`src/rtl/fpu_pkg.sv`:
```
// Shared opcode encodings, opcode classifiers and controller FSM states for the
// FPU issue front end.
package fpu_pkg;

  localparam logic [3:0] FP_ADD   = 4'b0000;
  localparam logic [3:0] FP_SUB   = 4'b0001;
  localparam logic [3:0] FP_MAX   = 4'b0010;
  localparam logic [3:0] FP_MUL   = 4'b0011;
  localparam logic [3:0] FP_MIN   = 4'b0100;
  localparam logic [3:0] FP_ABS   = 4'b0101;
  localparam logic [3:0] FP_NEG   = 4'b0110;
  localparam logic [3:0] FP_FLOOR = 4'b1000;
  localparam logic [3:0] FP_CEIL  = 4'b1001;
  localparam logic [3:0] FP_SIGN  = 4'b1010;
  localparam logic [3:0] FP_IDLE  = 4'b1111;

  typedef enum logic [1:0] {
    S_IDLE = 2'd0,
    S_EXEC = 2'd1,
    S_RESP = 2'd2
  } fsm_state_e;

  function automatic logic is_mul(input logic [3:0] op);
    return op == FP_MUL;
  endfunction

  function automatic logic is_legal(input logic [3:0] op);
    logic legal;
    case (op)
      FP_ADD, FP_SUB, FP_MAX, FP_MUL, FP_MIN, FP_ABS,
      FP_NEG, FP_FLOOR, FP_CEIL, FP_SIGN: legal = 1'b1;
      default:                            legal = 1'b0;
    endcase
    return legal;
  endfunction

endpackage

```
`src/rtl/fpu_issue_ctrl_if.sv`:
```
// Request, FPU-drive and response signals of one FPU issue controller.
// slave: the controller; master: core dispatch, FPU and response consumer.
interface fpu_issue_ctrl_if #(
  parameter int unsigned WIDTH = 24,
  parameter int unsigned TAG_W = 4
);

  logic             req_valid;
  logic             req_ready;
  logic [WIDTH-1:0] req_a;
  logic [WIDTH-1:0] req_b;
  logic [3:0]       req_op;
  logic [TAG_W-1:0] req_tag;

  logic [WIDTH-1:0] fpu_a;
  logic [WIDTH-1:0] fpu_b;
  logic [3:0]       fpu_op;
  logic [WIDTH-1:0] fpu_result;

  logic             rsp_valid;
  logic             rsp_ready;
  logic [WIDTH-1:0] rsp_result;
  logic [TAG_W-1:0] rsp_tag;
  logic             rsp_err;

  modport slave (
    input  req_valid, req_a, req_b, req_op, req_tag,
    output req_ready,
    output fpu_a, fpu_b, fpu_op,
    input  fpu_result,
    output rsp_valid, rsp_result, rsp_tag, rsp_err,
    input  rsp_ready
  );

  modport master (
    output req_valid, req_a, req_b, req_op, req_tag,
    input  req_ready,
    input  fpu_a, fpu_b, fpu_op,
    output fpu_result,
    input  rsp_valid, rsp_result, rsp_tag, rsp_err,
    output rsp_ready
  );

endinterface

```
`src/rtl/fpu_req_fifo.sv`:
```
// Synchronous request FIFO holding packed {tag, op, b, a} entries; head is
// presented combinationally, pointers wrap modulo DEPTH (power of two).
module fpu_req_fifo #(
  parameter int unsigned DW    = 8,
  parameter int unsigned DEPTH = 4
) (
  input  logic          clk,
  input  logic          rst,
  input  logic          push_i,
  input  logic [DW-1:0] data_i,
  output logic          ready_o,
  input  logic          pop_i,
  output logic [DW-1:0] data_o,
  output logic          empty_o
);

  localparam int unsigned AW = $clog2(DEPTH);
  localparam int unsigned CW = AW + 1;

  logic [DW-1:0] mem_q [DEPTH];
  logic [AW-1:0] wr_ptr_q;
  logic [AW-1:0] rd_ptr_q;
  logic [CW-1:0] count_q;
  logic [CW-1:0] count_d;

  // Simultaneous push and pop leave the occupancy unchanged.
  always_comb begin
    count_d = count_q;
    case ({push_i, pop_i})
      2'b10:   count_d = count_q + CW'(1);
      2'b01:   count_d = count_q - CW'(1);
      default: count_d = count_q;
    endcase
  end

  always_ff @(posedge clk or posedge rst) begin
    if (rst) begin
      wr_ptr_q <= '0;
      rd_ptr_q <= '0;
      count_q  <= '0;
    end else begin
      if (push_i) wr_ptr_q <= wr_ptr_q + AW'(1);
      if (pop_i)  rd_ptr_q <= rd_ptr_q + AW'(1);
      count_q <= count_d;
    end
  end

  always_ff @(posedge clk) begin
    if (push_i) mem_q[wr_ptr_q] <= data_i;
  end

  assign ready_o = count_q < CW'(DEPTH);
  assign empty_o = count_q == '0;
  assign data_o  = mem_q[rd_ptr_q];

endmodule

```
`src/rtl/fpu_issue_ctrl.sv`:
```
// FPU issue controller: queues tagged requests, drives one op at a time into the
// FPU, captures its result and returns it in order. Build option
// FPU_ISSUE_OPCHECK_EN suppresses illegal opcodes and flags them on rsp_err.
module fpu_issue_ctrl
  import fpu_pkg::*;
#(
  parameter int unsigned WIDTH   = 24,
  parameter int unsigned DEPTH   = 4,
  parameter int unsigned TAG_W   = 4,
  parameter int unsigned MUL_LAT = 1
) (
  input logic             clk,
  input logic             rst,
  fpu_issue_ctrl_if.slave bus
);

  localparam int unsigned DW    = TAG_W + 4 + 2 * WIDTH;
  localparam int unsigned CNT_W = $clog2(MUL_LAT + 1);

  logic             push_c;
  logic             ready_c;
  logic             empty_c;
  logic [DW-1:0]    wdata_c;
  logic [DW-1:0]    head_c;
  logic [WIDTH-1:0] head_a_c;
  logic [WIDTH-1:0] head_b_c;
  logic [3:0]       head_op_c;
  logic [TAG_W-1:0] head_tag_c;
  logic             illegal_c;
  logic             capture_c;
  logic             issue_c;
  logic [3:0]       issue_op_c;

  fsm_state_e       state_q;
  logic [CNT_W-1:0] cnt_q;
  logic [WIDTH-1:0] fpu_a_q;
  logic [WIDTH-1:0] fpu_b_q;
  logic [3:0]       fpu_op_q;
  logic             rsp_valid_q;
  logic [WIDTH-1:0] rsp_result_q;
  logic [TAG_W-1:0] rsp_tag_q;
  logic             rsp_err_q;

  assign wdata_c = {bus.req_tag, bus.req_op, bus.req_b, bus.req_a};
  assign {head_tag_c, head_op_c, head_b_c, head_a_c} = head_c;
  assign push_c = bus.req_valid & ready_c;

  fpu_req_fifo #(
    .DW    (DW),
    .DEPTH (DEPTH)
  ) u_fifo (
    .clk     (clk),
    .rst     (rst),
    .push_i  (push_c),
    .data_i  (wdata_c),
    .ready_o (ready_c),
    .pop_i   (capture_c),
    .data_o  (head_c),
    .empty_o (empty_c)
  );

  // Head classification; a MUL waits for its latency counter to drain.
  always_comb begin
    illegal_c = 1'b0;
`ifdef FPU_ISSUE_OPCHECK_EN
    illegal_c = !is_legal(head_op_c);
`endif
    issue_op_c = illegal_c ? FP_IDLE : head_op_c;
    capture_c  = (state_q == S_EXEC) && (!is_mul(head_op_c) || (cnt_q == '0));
    issue_c    = !empty_c &&
                 ((state_q == S_IDLE) || ((state_q == S_RESP) && bus.rsp_ready));
  end

  always_ff @(posedge clk or posedge rst) begin
    if (rst) begin
      state_q      <= S_IDLE;
      cnt_q        <= '0;
      fpu_a_q      <= '0;
      fpu_b_q      <= '0;
      fpu_op_q     <= FP_IDLE;
      rsp_valid_q  <= 1'b0;
      rsp_result_q <= '0;
      rsp_tag_q    <= '0;
      rsp_err_q    <= 1'b0;
    end else begin
      // Operands latch from the head on entry to EXEC and hold until capture.
      if (issue_c) begin
        fpu_a_q  <= illegal_c ? '0 : head_a_c;
        fpu_b_q  <= illegal_c ? '0 : head_b_c;
        fpu_op_q <= issue_op_c;
        cnt_q    <= CNT_W'(MUL_LAT);
      end
      case (state_q)
        S_IDLE: begin
          if (issue_c) state_q <= S_EXEC;
        end
        S_EXEC: begin
          if (capture_c) begin
            state_q      <= S_RESP;
            rsp_valid_q  <= 1'b1;
            rsp_result_q <= illegal_c ? '0 : bus.fpu_result;
            rsp_tag_q    <= head_tag_c;
            rsp_err_q    <= illegal_c;
            fpu_a_q      <= '0;
            fpu_b_q      <= '0;
            fpu_op_q     <= FP_IDLE;
          end else begin
            cnt_q <= cnt_q - CNT_W'(1);
          end
        end
        S_RESP: begin
          if (bus.rsp_ready) begin
            rsp_valid_q <= 1'b0;
            state_q     <= issue_c ? S_EXEC : S_IDLE;
          end
        end
        default: state_q <= S_IDLE;
      endcase
    end
  end

  assign bus.req_ready  = ready_c;
  assign bus.fpu_a      = fpu_a_q;
  assign bus.fpu_b      = fpu_b_q;
  assign bus.fpu_op     = fpu_op_q;
  assign bus.rsp_valid  = rsp_valid_q;
  assign bus.rsp_result = rsp_result_q;
  assign bus.rsp_tag    = rsp_tag_q;
  assign bus.rsp_err    = rsp_err_q;

endmodule

```
`src/flat_wrapper.sv`:
```
// flat-port wrapper written by rule: the top's interface ports become plain ports
module fpu_issue_ctrl_flat import fpu_pkg::*;
#(
  parameter int unsigned WIDTH   = 24,
  parameter int unsigned DEPTH   = 4,
  parameter int unsigned TAG_W   = 4,
  parameter int unsigned MUL_LAT = 1
)
  (clk, rst, bus_req_valid, bus_req_a, bus_req_b, bus_req_op, bus_req_tag, bus_req_ready, bus_fpu_a, bus_fpu_b, bus_fpu_op, bus_fpu_result, bus_rsp_valid, bus_rsp_result, bus_rsp_tag, bus_rsp_err, bus_rsp_ready);
  fpu_issue_ctrl_if #(.WIDTH(WIDTH), .TAG_W(TAG_W)) bus_i ();
  input logic clk;
  input logic rst;
  input wire logic [$bits(bus_i.req_valid)-1:0] bus_req_valid;
  input wire logic [$bits(bus_i.req_a)-1:0] bus_req_a;
  input wire logic [$bits(bus_i.req_b)-1:0] bus_req_b;
  input wire logic [$bits(bus_i.req_op)-1:0] bus_req_op;
  input wire logic [$bits(bus_i.req_tag)-1:0] bus_req_tag;
  output wire logic [$bits(bus_i.req_ready)-1:0] bus_req_ready;
  output wire logic [$bits(bus_i.fpu_a)-1:0] bus_fpu_a;
  output wire logic [$bits(bus_i.fpu_b)-1:0] bus_fpu_b;
  output wire logic [$bits(bus_i.fpu_op)-1:0] bus_fpu_op;
  input wire logic [$bits(bus_i.fpu_result)-1:0] bus_fpu_result;
  output wire logic [$bits(bus_i.rsp_valid)-1:0] bus_rsp_valid;
  output wire logic [$bits(bus_i.rsp_result)-1:0] bus_rsp_result;
  output wire logic [$bits(bus_i.rsp_tag)-1:0] bus_rsp_tag;
  output wire logic [$bits(bus_i.rsp_err)-1:0] bus_rsp_err;
  input wire logic [$bits(bus_i.rsp_ready)-1:0] bus_rsp_ready;
  assign bus_i.req_valid = bus_req_valid;
  assign bus_i.req_a = bus_req_a;
  assign bus_i.req_b = bus_req_b;
  assign bus_i.req_op = bus_req_op;
  assign bus_i.req_tag = bus_req_tag;
  assign bus_req_ready = bus_i.req_ready;
  assign bus_fpu_a = bus_i.fpu_a;
  assign bus_fpu_b = bus_i.fpu_b;
  assign bus_fpu_op = bus_i.fpu_op;
  assign bus_i.fpu_result = bus_fpu_result;
  assign bus_rsp_valid = bus_i.rsp_valid;
  assign bus_rsp_result = bus_i.rsp_result;
  assign bus_rsp_tag = bus_i.rsp_tag;
  assign bus_rsp_err = bus_i.rsp_err;
  assign bus_i.rsp_ready = bus_rsp_ready;
  fpu_issue_ctrl #(.WIDTH(WIDTH), .DEPTH(DEPTH), .TAG_W(TAG_W), .MUL_LAT(MUL_LAT)) u_core (.clk(clk), .rst(rst), .bus(bus_i));
endmodule
```
`config.mk`:
```
export PLATFORM = ihp-sg13g2
export DESIGN_NAME = fpu_issue_ctrl_flat
export DESIGN_NICKNAME = d
export VERILOG_FILES = /design/src/rtl/fpu_pkg.sv /design/src/rtl/fpu_issue_ctrl_if.sv /design/src/rtl/fpu_req_fifo.sv /design/src/rtl/fpu_issue_ctrl.sv /design/src/flat_wrapper.sv
export SDC_FILE = /design/constraint.sdc
export NUM_CORES = 1
export LEC_CHECK = 0
export BUFFER_PORTS_ARGS = -buffer_cell sg13g2_buf_4
export CAP_MARGIN = 30
export CORE_ASPECT_RATIO = 1.2
export CORE_MARGIN = 20
export CORE_UTILIZATION = 58
export DETAILED_ROUTE_END_ITERATION = 12
export GPL_TIMING_DRIVEN = 0
export PLACE_DENSITY = 0.82
export SYNTH_ARGS = -nofsm -noshare
export SYNTH_HDL_FRONTEND = slang
export SYNTH_HIERARCHICAL = 1
export SYNTH_SLANG_ARGS = --single-unit
export TNS_END_PERCENT = 50
```
`constraint.sdc`:
```
create_clock -name clk -period 2.25 [get_ports clk]
set_clock_uncertainty 0.1 [all_clocks]
set_input_delay 0.225 -clock clk [delete_from_list [all_inputs] [get_ports clk]]
set_output_delay 0.225 -clock clk [all_outputs]
set_load 0.005 [all_outputs]
```
==> results of run 1 <==
## flip-flops by register name, indices dropped and copies added (netlist names)
| name | cells |
|---|---|
| u_core/bus.fpu_a | 24 |
| u_core/bus.fpu_b | 24 |
| u_core/bus.fpu_op | 4 |
| u_core/bus.rsp_result | 24 |
| u_core/bus.rsp_tag | 4 |
| u_core/bus.rsp_valid | 1 |
| u_core/cnt_q | 1 |
| u_core/state_q | 2 |
| u_core/u_fifo/count_q | 3 |
| u_core/u_fifo/mem_q | 224 |
| u_core/u_fifo/rd_ptr_q | 2 |
| u_core/u_fifo/wr_ptr_q | 2 |
## worst min path at each step
stage,startpoint,end,slack [ps],cells past startpoint
3_3_place_gp,u_core/cnt_q,u_core/cnt_q,180,2
3_5_place_dp,u_core/cnt_q,u_core/cnt_q,180,2
6_report,bus_req_b[23],u_core/u_fifo/mem_q[2][47],20,2
4_1_cts,bus_req_b[23],u_core/u_fifo/mem_q[2][47],0.04,2
2_1_floorplan,u_core/cnt_q,u_core/cnt_q,160,2
5_1_grt,bus_req_b[23],u_core/u_fifo/mem_q[2][47],0.8,2
## final cells by class
class                      instances  area [µm²]
timing repair buffer             350        4574
inverter                          59       326.6
buffer                           101        1426
fill                            1611       10030
clock buffer                      50        2072
tie                              225        1633
multi-input combinational        557        9774
sequential                       315       15430
## cell families after synthesis
group / share of synthesized area
DFF: 0.5733
buffers and inverters: 0.06329
AOI/OAI and AO/OA: 0.03019
and+or+nand+nor: 0.07859
xor gates and xnor gates: 0.004314
other: 0.0005392
muxes: 0.2498
## power by group
part	internal (µW)	total [µW]	switching (µW)
Sequential	11400	12400	997
Combinational	5180	8780	3600
Clock	2930	4510	1580
## worst reg2reg max path: stages (launching register included)
cell and delay, ps:
dfrbpq_1 180, buf_8 80, buf_8 80, buf_16 70, buf_16 70, buf_16 80, mux4_1 270, nand2b_2 150
buf_8 80, buf_8 80, o21ai_1 110, buf_4 140, buf_1 70, buf_4 100, buf_8 80, buf_8 80
mux2_1 180
## Yosys cell counts (2+ instances only)
cell type,n
buf_1,22
or2_1,2
a22oi_1,2
mux4_1,56
inv_1,59
nor2b_1,4
xnor2_1,5
nand2b_1,3
o21ai_1,4
a221oi_1,52
nor4_1,52
xor2_1,3
and3_1,48
nand3b_1,2
nor2_1,3
and2_1,2
buf_4,14
nor3_1,5
buf_2,37
mux2_1,253
nand2_1,4
dfrbpq_1,315
or3_1,52
buf_8,29
nor2_2,2
## layer usage
metal	part of all wire	routed length, µm	vias to the layer above	GRT usage
Metal1	-	-	5205	-
Metal2	0.54	29760	4873	0.2786
Metal3	0.43	23690	325	0.1684
Metal4	0.038	2123	7	0.002695
Metal5	0.00074	41	-	0
## per-stage QoR
| stage | power [µW] | util |
|---|---|---|
| after CTS | 25570 | 0.7667 |
| after detailed placement | 20800 | 0.7001 |
| after floorplan | 17760 | - |
| after global routing | 26750 | 0.7784 |
| final | 25740 | 0.7784 |
| after global placement | 20110 | 0.6833 |
## timing repair
action,in CTS,in global routing
endpoints found under the hold margin,62,35
hold buffers,48,23
setup buffers,2,7
endpoints found under the setup margin,119,78
pin swaps,1,3
resized for setup,28,11
==> impl_metrics.json, run 1 <==
{
  "post-place-cells": 1528,
  "ys_seq_area_frac": 0.5733,
  "fmax_ghz": 0.4705,
  "yosys_warnings": 5,
  "pre_cts_slack_ps": -1301,
  "die-area_um2": 65320,
  "synth_area_um2": 26920,
  "clk_pin_slew_ps": 30,
  "crit_chain": "buf_8, buf_8, buf_16, buf_16, buf_16, mux4_1, nand2b_2, buf_8, buf_8, o21ai_1, buf_4, buf_1, buf_4, buf_8, buf_8, mux2_1",
  "cts_sinks": 315,
  "critPathArrivalTime_ps": 2210,
  "avgSynthCellArea_um2": 26.01,
  "maxCapViolCount": 0,
  "dr.pass1.iters": 4,
  "hold_viol": 0,
  "grt_usage": 0.1098,
  "reg2reg_depth": 16,
  "synth_area_leaders": "dfrbpq_1 57%, mux2_1 17%, mux4_1 7.9%",
  "num_vias": 10410,
  "leakage_uw": 0.9643,
  "slowest_stage": "mux4_1",
  "rr_startpoint": "u_core/u_fifo/rd_ptr_q[0]",
  "start_util": 0.5947,
  "drt_iter0_drc": 616,
  "maxSlewViolCount": 0,
  "r2r_slack_ps": 120,
  "fin_setup_tns_ps": 0,
  "cts_tree": "done",
  "grt-ovfl-total": 0,
  "diodes": 0,
  "clk_path_buf_depth": 3,
  "start_kind": "register",
  "dpl.hpwl_mm": 42.15,
  "worstPathRequired_ps": 2340,
  "slew_headroom": 0.8185,
  "criticalPathCategory": "register to register",
  "cp.depth": 16,
  "dieHeight_um": 276.0,
  "r2r_end": "u_core/bus.rsp_tag[2]",
  "antenna_found_initial": 0,
  "taps": 0,
  "whs_ps": 23.17,
  "critPathMostFrequentCell": "buf_8",
  "fin_nets": 1742,
  "insertion_delay_ps": 310,
  "crit_family": "buffers and inverters",
  "cts_max_level": 3,
  "grt_max_degree": 9,
  "layout-drive-gt1-share": 0.1895,
  "final_cell_mix": "315 x dfrbpq_1, 253 x mux2_1, 224 x tiehi, 182 x buf_4, 122 x buf_1",
  "setup-violations-final": 0,
  "ant_nets": 0,
  "design_area_um2": 35240,
  "placed_cell_area_um2": 31690,
  "instances_no_fill": 1657,
  "slowest_delay_ps": 270,
  "synth-seq-cells": 315,
  "numCtsBuffers": 49,
  "yosysUniqueCellTypes": 30,
  "hold_path.class": "primary input to register",
  "setup_slack_ps": 124.5,
  "final_common_cell": "dfrbpq_1",
  "drv_fanout": 0,
  "io_buffers": 165,
  "ios": 167,
  "worstSetupEndpoint": "u_core/bus.rsp_tag[2]",
  "cp-startpoint": "u_core/u_fifo/rd_ptr_q[0]",
  "area_growth_pct": 30.90,
  "synth_top_area_share": 0.5733,
  "crit_buf_inv": 12,
  "via_per_inst": 6.282,
  "grt_pass1_wl_mm": 82.21,
  "grt_pass1_vias": 10970,
  "wl_mm": 55.61,
  "root_buffer": "buf_8",
  "min_period_over_period": 0.9447,
  "ir_drop_v": 0.01340,
  "fin_crit_ps": 2126,
  "row_count": 61,
  "tightest_slew_ps": 455.1,
  "routedWlPerCell_um": 33.56,
  "status": "complete, no violations",
  "cp-end-kind": "register",
  "yosysTopAreaCell": "dfrbpq_1",
  "die_w_um": 236.7,
  "netlist_instances": 1035,
  "place_congestion": 0.4958,
  "cp_max_fo": 8,
  "synthFlopType": "dfrbpq_1",
  "coreArea_um2": 45270,
  "drc": 0,
  "power_density_nw_per_um2": 730.5
}
Power figures use the tool's default switching activity.
==> run 2, diff against run 1 <==
REMOVE_ABC_BUFFERS = 1   (was default)
==> impl_metrics.json, run 2 (synthesized netlist as in run 1, its figures left out) <==
{
  "status": "complete, no violations",
  "regMostFlops": "u_core/u_fifo/mem_q",
  "grt-ovfl-total": 0,
  "drc": 0,
  "antenna_found_initial": 0,
  "nFillCells": 1722,
  "place_congestion": 0.4908,
  "hold_path.class": "primary input to register",
  "cp_max_fo": 8,
  "min_period_over_period": 0.9464,
  "io_buffers": 165,
  "drv_fanout": 0,
  "post-place-cells": 1477,
  "multiInputGateArea_um2": 9769,
  "ios": 167,
  "min_path_cells": 2,
  "cp-startpoint": "u_core/u_fifo/rd_ptr_q[0]",
  "cts_sinks": 315,
  "criticalPathCategory": "register to register",
  "postCtsSetupRepairBufs": 0,
  "maxSlewViolCount": 0,
  "crit_family": "buffers and inverters",
  "insertion_delay_ps": 300,
  "taps": 0,
  "hold_viol": 0,
  "fin_nets": 1669,
  "slowest_stage": "mux4_1",
  "leakage_uw": 1.015,
  "largest_register_ffs": 224,
  "dpl.hpwl_mm": 40.15,
  "die_w_um": 236.7,
  "slew_headroom": 0.7981,
  "rr_startpoint": "u_core/u_fifo/rd_ptr_q[0]",
  "start_util": 0.5947,
  "root_buffer": "buf_8",
  "critPathMostFrequentCell": "buf_4",
  "rsz0062_at_grt": "no",
  "ir_drop_v": 0.01541,
  "grt_pass1_wl_mm": 81.66,
  "finalPower_uw": 24990,
  "diodes": 0,
  "numCtsBuffers": 49,
  "power_density_nw_per_um2": 739.6,
  "final_cell_mix": "313 x dfrbpq_1, 253 x mux2_1, 224 x tiehi, 169 x buf_4, 141 x buf_1",
  "setup-violations-final": 0,
  "layout-drive-gt1-share": 0.1484,
  "coreArea_um2": 45270,
  "start_kind": "register",
  "cp-end-kind": "register",
  "reg2reg_depth": 13,
  "clk_pin_slew_ps": 30,
  "crit_chain": "buf_4, buf_8, mux4_1, nand2b_1, buf_2, buf_4, o21ai_1, buf_2, buf_4, inv_2, nor2b_1, a22oi_1, xnor2_1",
  "routedWlPerCell_um": 35.12,
  "area_growth_pct": 25.50,
  "cts_tree": "done",
  "r2r_slack_ps": 120,
  "cp.depth": 13,
  "maxCapViolCount": 0,
  "whs_ps": 26.26,
  "row_count": 61,
  "crit_buf_inv": 7,
  "fin_setup_tns_ps": 0,
  "ant_nets": 0,
  "critPathArrivalTime_ps": 2200,
  "fmax_ghz": 0.4696,
  "num_vias": 10130,
  "worstSetupEndpoint": "u_core/u_fifo/count_q[2]",
  "grt_usage": 0.1087,
  "die-area_um2": 65320,
  "wl_mm": 55.63,
  "fin_crit_ps": 2129,
  "grt_max_degree": 9,
  "cts_max_level": 3,
  "instances_no_fill": 1584,
  "tightest_slew_ps": 506.1,
  "dr.pass1.iters": 5,
  "via_per_inst": 6.393,
  "grt_pass1_vias": 10480,
  "r2r_end": "u_core/u_fifo/count_q[2]",
  "worstPathRequired_ps": 2320,
  "final_common_cell": "dfrbpq_1",
  "fin_util": 0.7463,
  "register_area_um2": 15440,
  "dieHeight_um": 276.0,
  "drt_iter0_drc": 541,
  "slowest_delay_ps": 260,
  "clk_path_buf_depth": 3
}
[run 2: cell count changes in the layout (fill, tap and decap cells not counted), sizes merged]
cell	before	now
buf	430	369
dlygate4sd3	71	59
[run 2: worst reg2reg max path, stage by stage (launching register included)]
cell and delay, ps:
dfrbpq_2 250, buf_4 150, buf_8 100, mux4_1 260, nand2b_1 100, buf_2 120
buf_4 120, o21ai_1 110, buf_2 140, buf_4 150, inv_2 80, nor2b_1 90
a22oi_1 110, xnor2_1 120
[run 2: metal layers]
metal	global-route usage	wire (µm)	vias to the layer above
Metal4	0.001249	1774	4
Metal2	0.2688	29540	4783
Metal1	-	-	5048
Metal3	0.1735	24280	291
Metal5	0	31	-
[run 2: timing repair]
item                                    in CTS  in global routing
gates resized for setup                     15                  9
endpoints found under the setup margin      73                 12
hold buffers                                23                 36
endpoints found under the hold margin       35                 61
[run 2: how the worst min path moves through the flow]
| stage | startpoint | endpoint | slack (ps) |
|---|---|---|---|
| 3_5_place_dp | u_core/cnt_q | u_core/cnt_q | 190 |
| 4_1_cts | bus_req_b[4] | u_core/u_fifo/mem_q[2][28] | 0.06 |
| 6_report | bus_req_b[23] | u_core/u_fifo/mem_q[3][47] | 30 |
| 5_1_grt | bus_fpu_result[20] | u_core/bus.rsp_result[20] | 0.2 |
| 3_3_place_gp | u_core/cnt_q | u_core/cnt_q | 180 |
| 2_1_floorplan | u_core/cnt_q | u_core/cnt_q | 160 |
[run 2: per-stage QoR]
step                setup slack [ps]  instance area (µm²)
global placement               -6862                29550
floorplan                      -3732                27150
detailed placement            -669.4                30680
global route                   27.74                33780
finish                         120.6                33780
CTS                            10.01                33150
[run 2: layout make-up]
cell class | instances | share of cell area
repair buffers | 378 | 0.1347
clock buffers | 50 | 0.06134
inverters | 59 | 0.009560
flip-flops and latches | 315 | 0.4569
tie cells | 225 | 0.04834
multi-input cells | 557 | 0.2892
[run 2: report_power, final]
group / internal [µW] / switching (µW)
sequential: 11500 / 1040
combinational: 4490 / 3450
clock: 2930 / 1610
total: 18900 / 6110
==> run 3, diff against run 2 <==
CORE_UTILIZATION = 33   (was 58)
PLACE_DENSITY = default   (was 0.82)
==> impl_metrics.json, run 3 (synthesized netlist as in run 1, its figures left out) <==
{
  "place_congestion": 0.5017,
  "diodes": 0,
  "ant_nets": 0,
  "worstHoldEndpoint": "u_core/bus.rsp_result[20]",
  "largest_register_ffs": 224,
  "worstPathRequired_ps": 2310,
  "io_buffers": 165,
  "dieHeight_um": 352.9,
  "criticalPathCategory": "register to register",
  "post-place-cells": 1485,
  "root_buffer": "buf_16",
  "drv_fanout": 0,
  "grt-ovfl-total": 0,
  "leakage_uw": 3.234,
  "fmax_ghz": 0.4769,
  "layout-drive-gt1-share": 0.1584,
  "area_growth_pct": 23.01,
  "grt_pass1_vias": 10780,
  "tightest_slew_ps": 494.9,
  "rr_startpoint": "u_core/state_q[0]",
  "insertion_delay_ps": 280,
  "num_vias": 9807,
  "clk_pin_slew_ps": 20,
  "fin_util": 0.4106,
  "grt_pass1_wl_mm": 89.91,
  "coreArea_um2": 80640,
  "taps": 0,
  "die_w_um": 300.7,
  "setup-violations-final": 0,
  "maxCapViolCount": 0,
  "cts_max_level": 3,
  "start_util": 0.3338,
  "antenna_found_initial": 0,
  "cp-end-kind": "register",
  "r2r_end": "u_core/bus.fpu_b[16]",
  "r2r_slack_ps": 150,
  "dpl.hpwl_mm": 47.99,
  "cp_max_fo": 8,
  "ir_drop_v": 0.008495,
  "routedWlPerCell_um": 40.43,
  "fin_crit_ps": 2097,
  "hp-start": "bus_fpu_result[20]",
  "pre_cts_slack_ps": -1106,
  "regMostFlops": "u_core/u_fifo/mem_q",
  "rsz0062_at_grt": "no",
  "drt_iter0_drc": 476,
  "ios": 167,
  "grt_usage": 0.07593,
  "final_cell_mix": "312 x dfrbpq_1, 253 x mux2_1, 224 x tiehi, 168 x buf_4, 142 x buf_1",
  "fin_nets": 1619,
  "min_path_cells": 2,
  "slew_headroom": 0.8026,
  "die-area_um2": 106100,
  "power_density_nw_per_um2": 770.5,
  "reg2reg_depth": 9,
  "dr.pass1.iters": 5,
  "wl_mm": 62.02,
  "setup_slack_ps": 153.3,
  "drc": 0,
  "hold_viol": 0,
  "maxSlewViolCount": 0,
  "cts_sinks": 315,
  "via_per_inst": 6.393,
  "start_kind": "register",
  "cts_tree": "done",
  "hold_path.class": "primary input to register",
  "grt_max_degree": 9,
  "min_period_over_period": 0.9319,
  "critPathArrivalTime_ps": 2150,
  "clk_path_buf_depth": 3,
  "instances_no_fill": 1534,
  "row_count": 82,
  "status": "complete, no violations",
  "numCtsBuffers": 49,
  "final_common_cell": "dfrbpq_1"
}
run 3: layout make-up:
class                   count  area, µm²
clock buffers              50       2268
fillers                  4629      47530
inverters                  59      323.0
multi-input cells         557       9769
flip-flops and latches    315      15440
tie cells                 225       1633
repair buffers            328       3683
run 3: how the worst max path moves through the flow:
stage	start	end	cells past startpoint
after floorplan	u_core/u_fifo/rd_ptr_q[0]	u_core/u_fifo/count_q[2]	7
after global placement	u_core/u_fifo/rd_ptr_q[0]	u_core/u_fifo/count_q[2]	7
after detailed placement	u_core/u_fifo/rd_ptr_q[0]	u_core/u_fifo/count_q[2]	14
after CTS	u_core/u_fifo/rd_ptr_q[1]	u_core/u_fifo/count_q[2]	12
after global routing	u_core/u_fifo/count_q[2]	u_core/u_fifo/mem_q[2][24]	8
final	u_core/state_q[0]	u_core/bus.fpu_b[16]	9
run 3: what timing repair did:
item | in CTS | in global routing
endpoints found under the hold margin | 0 | 1
gates cloned | 0 | 0
hold buffers | 0 | 1
gates resized for setup | 25 | 5
setup buffers | 0 | 2
endpoints found under the setup margin | 89 | 53
run 3: routing by layer:
layer	GRT usage	wire [µm]	vias to the layer above
Metal1	-	-	4944
Metal2	0.1620	28490	4713
Metal3	0.1424	32620	148
Metal4	0.0003169	873	2
Metal5	0	44	-
run 3: worst max-delay path: stages (launching register included):
cell and delay [ps]:
dfrbpq_2 260, buf_2 170, buf_2 170, nor2_2 120
buf_1 220, buf_1 230, buf_1 220, buf_1 220
a221oi_1 110, or3_1 150
run 3: power breakdown:
group          total, µW  switching, µW  internal [µW]
Clock               4940           1700           3230
Combinational       8140           3670           4470
Sequential         12400            976          11500
Total              25500           6350          19200
run 3: metrics by stage:
| step | hold slack [ps] | power, µW | setup TNS (ps) | instance area (µm²) |
|---|---|---|---|---|
| finish | 47.44 | 25510 | 0 | 33110 |
| global route | 0.7349 | 26640 | 0 | 33110 |
| global placement | 179.6 | 20510 | -925290 | 29550 |
| CTS | 2.889 | 25620 | 0 | 33060 |
| detailed placement | 186.4 | 20560 | -60810 | 30740 |
| floorplan | 163.7 | 17750 | -278950 | 27150 |
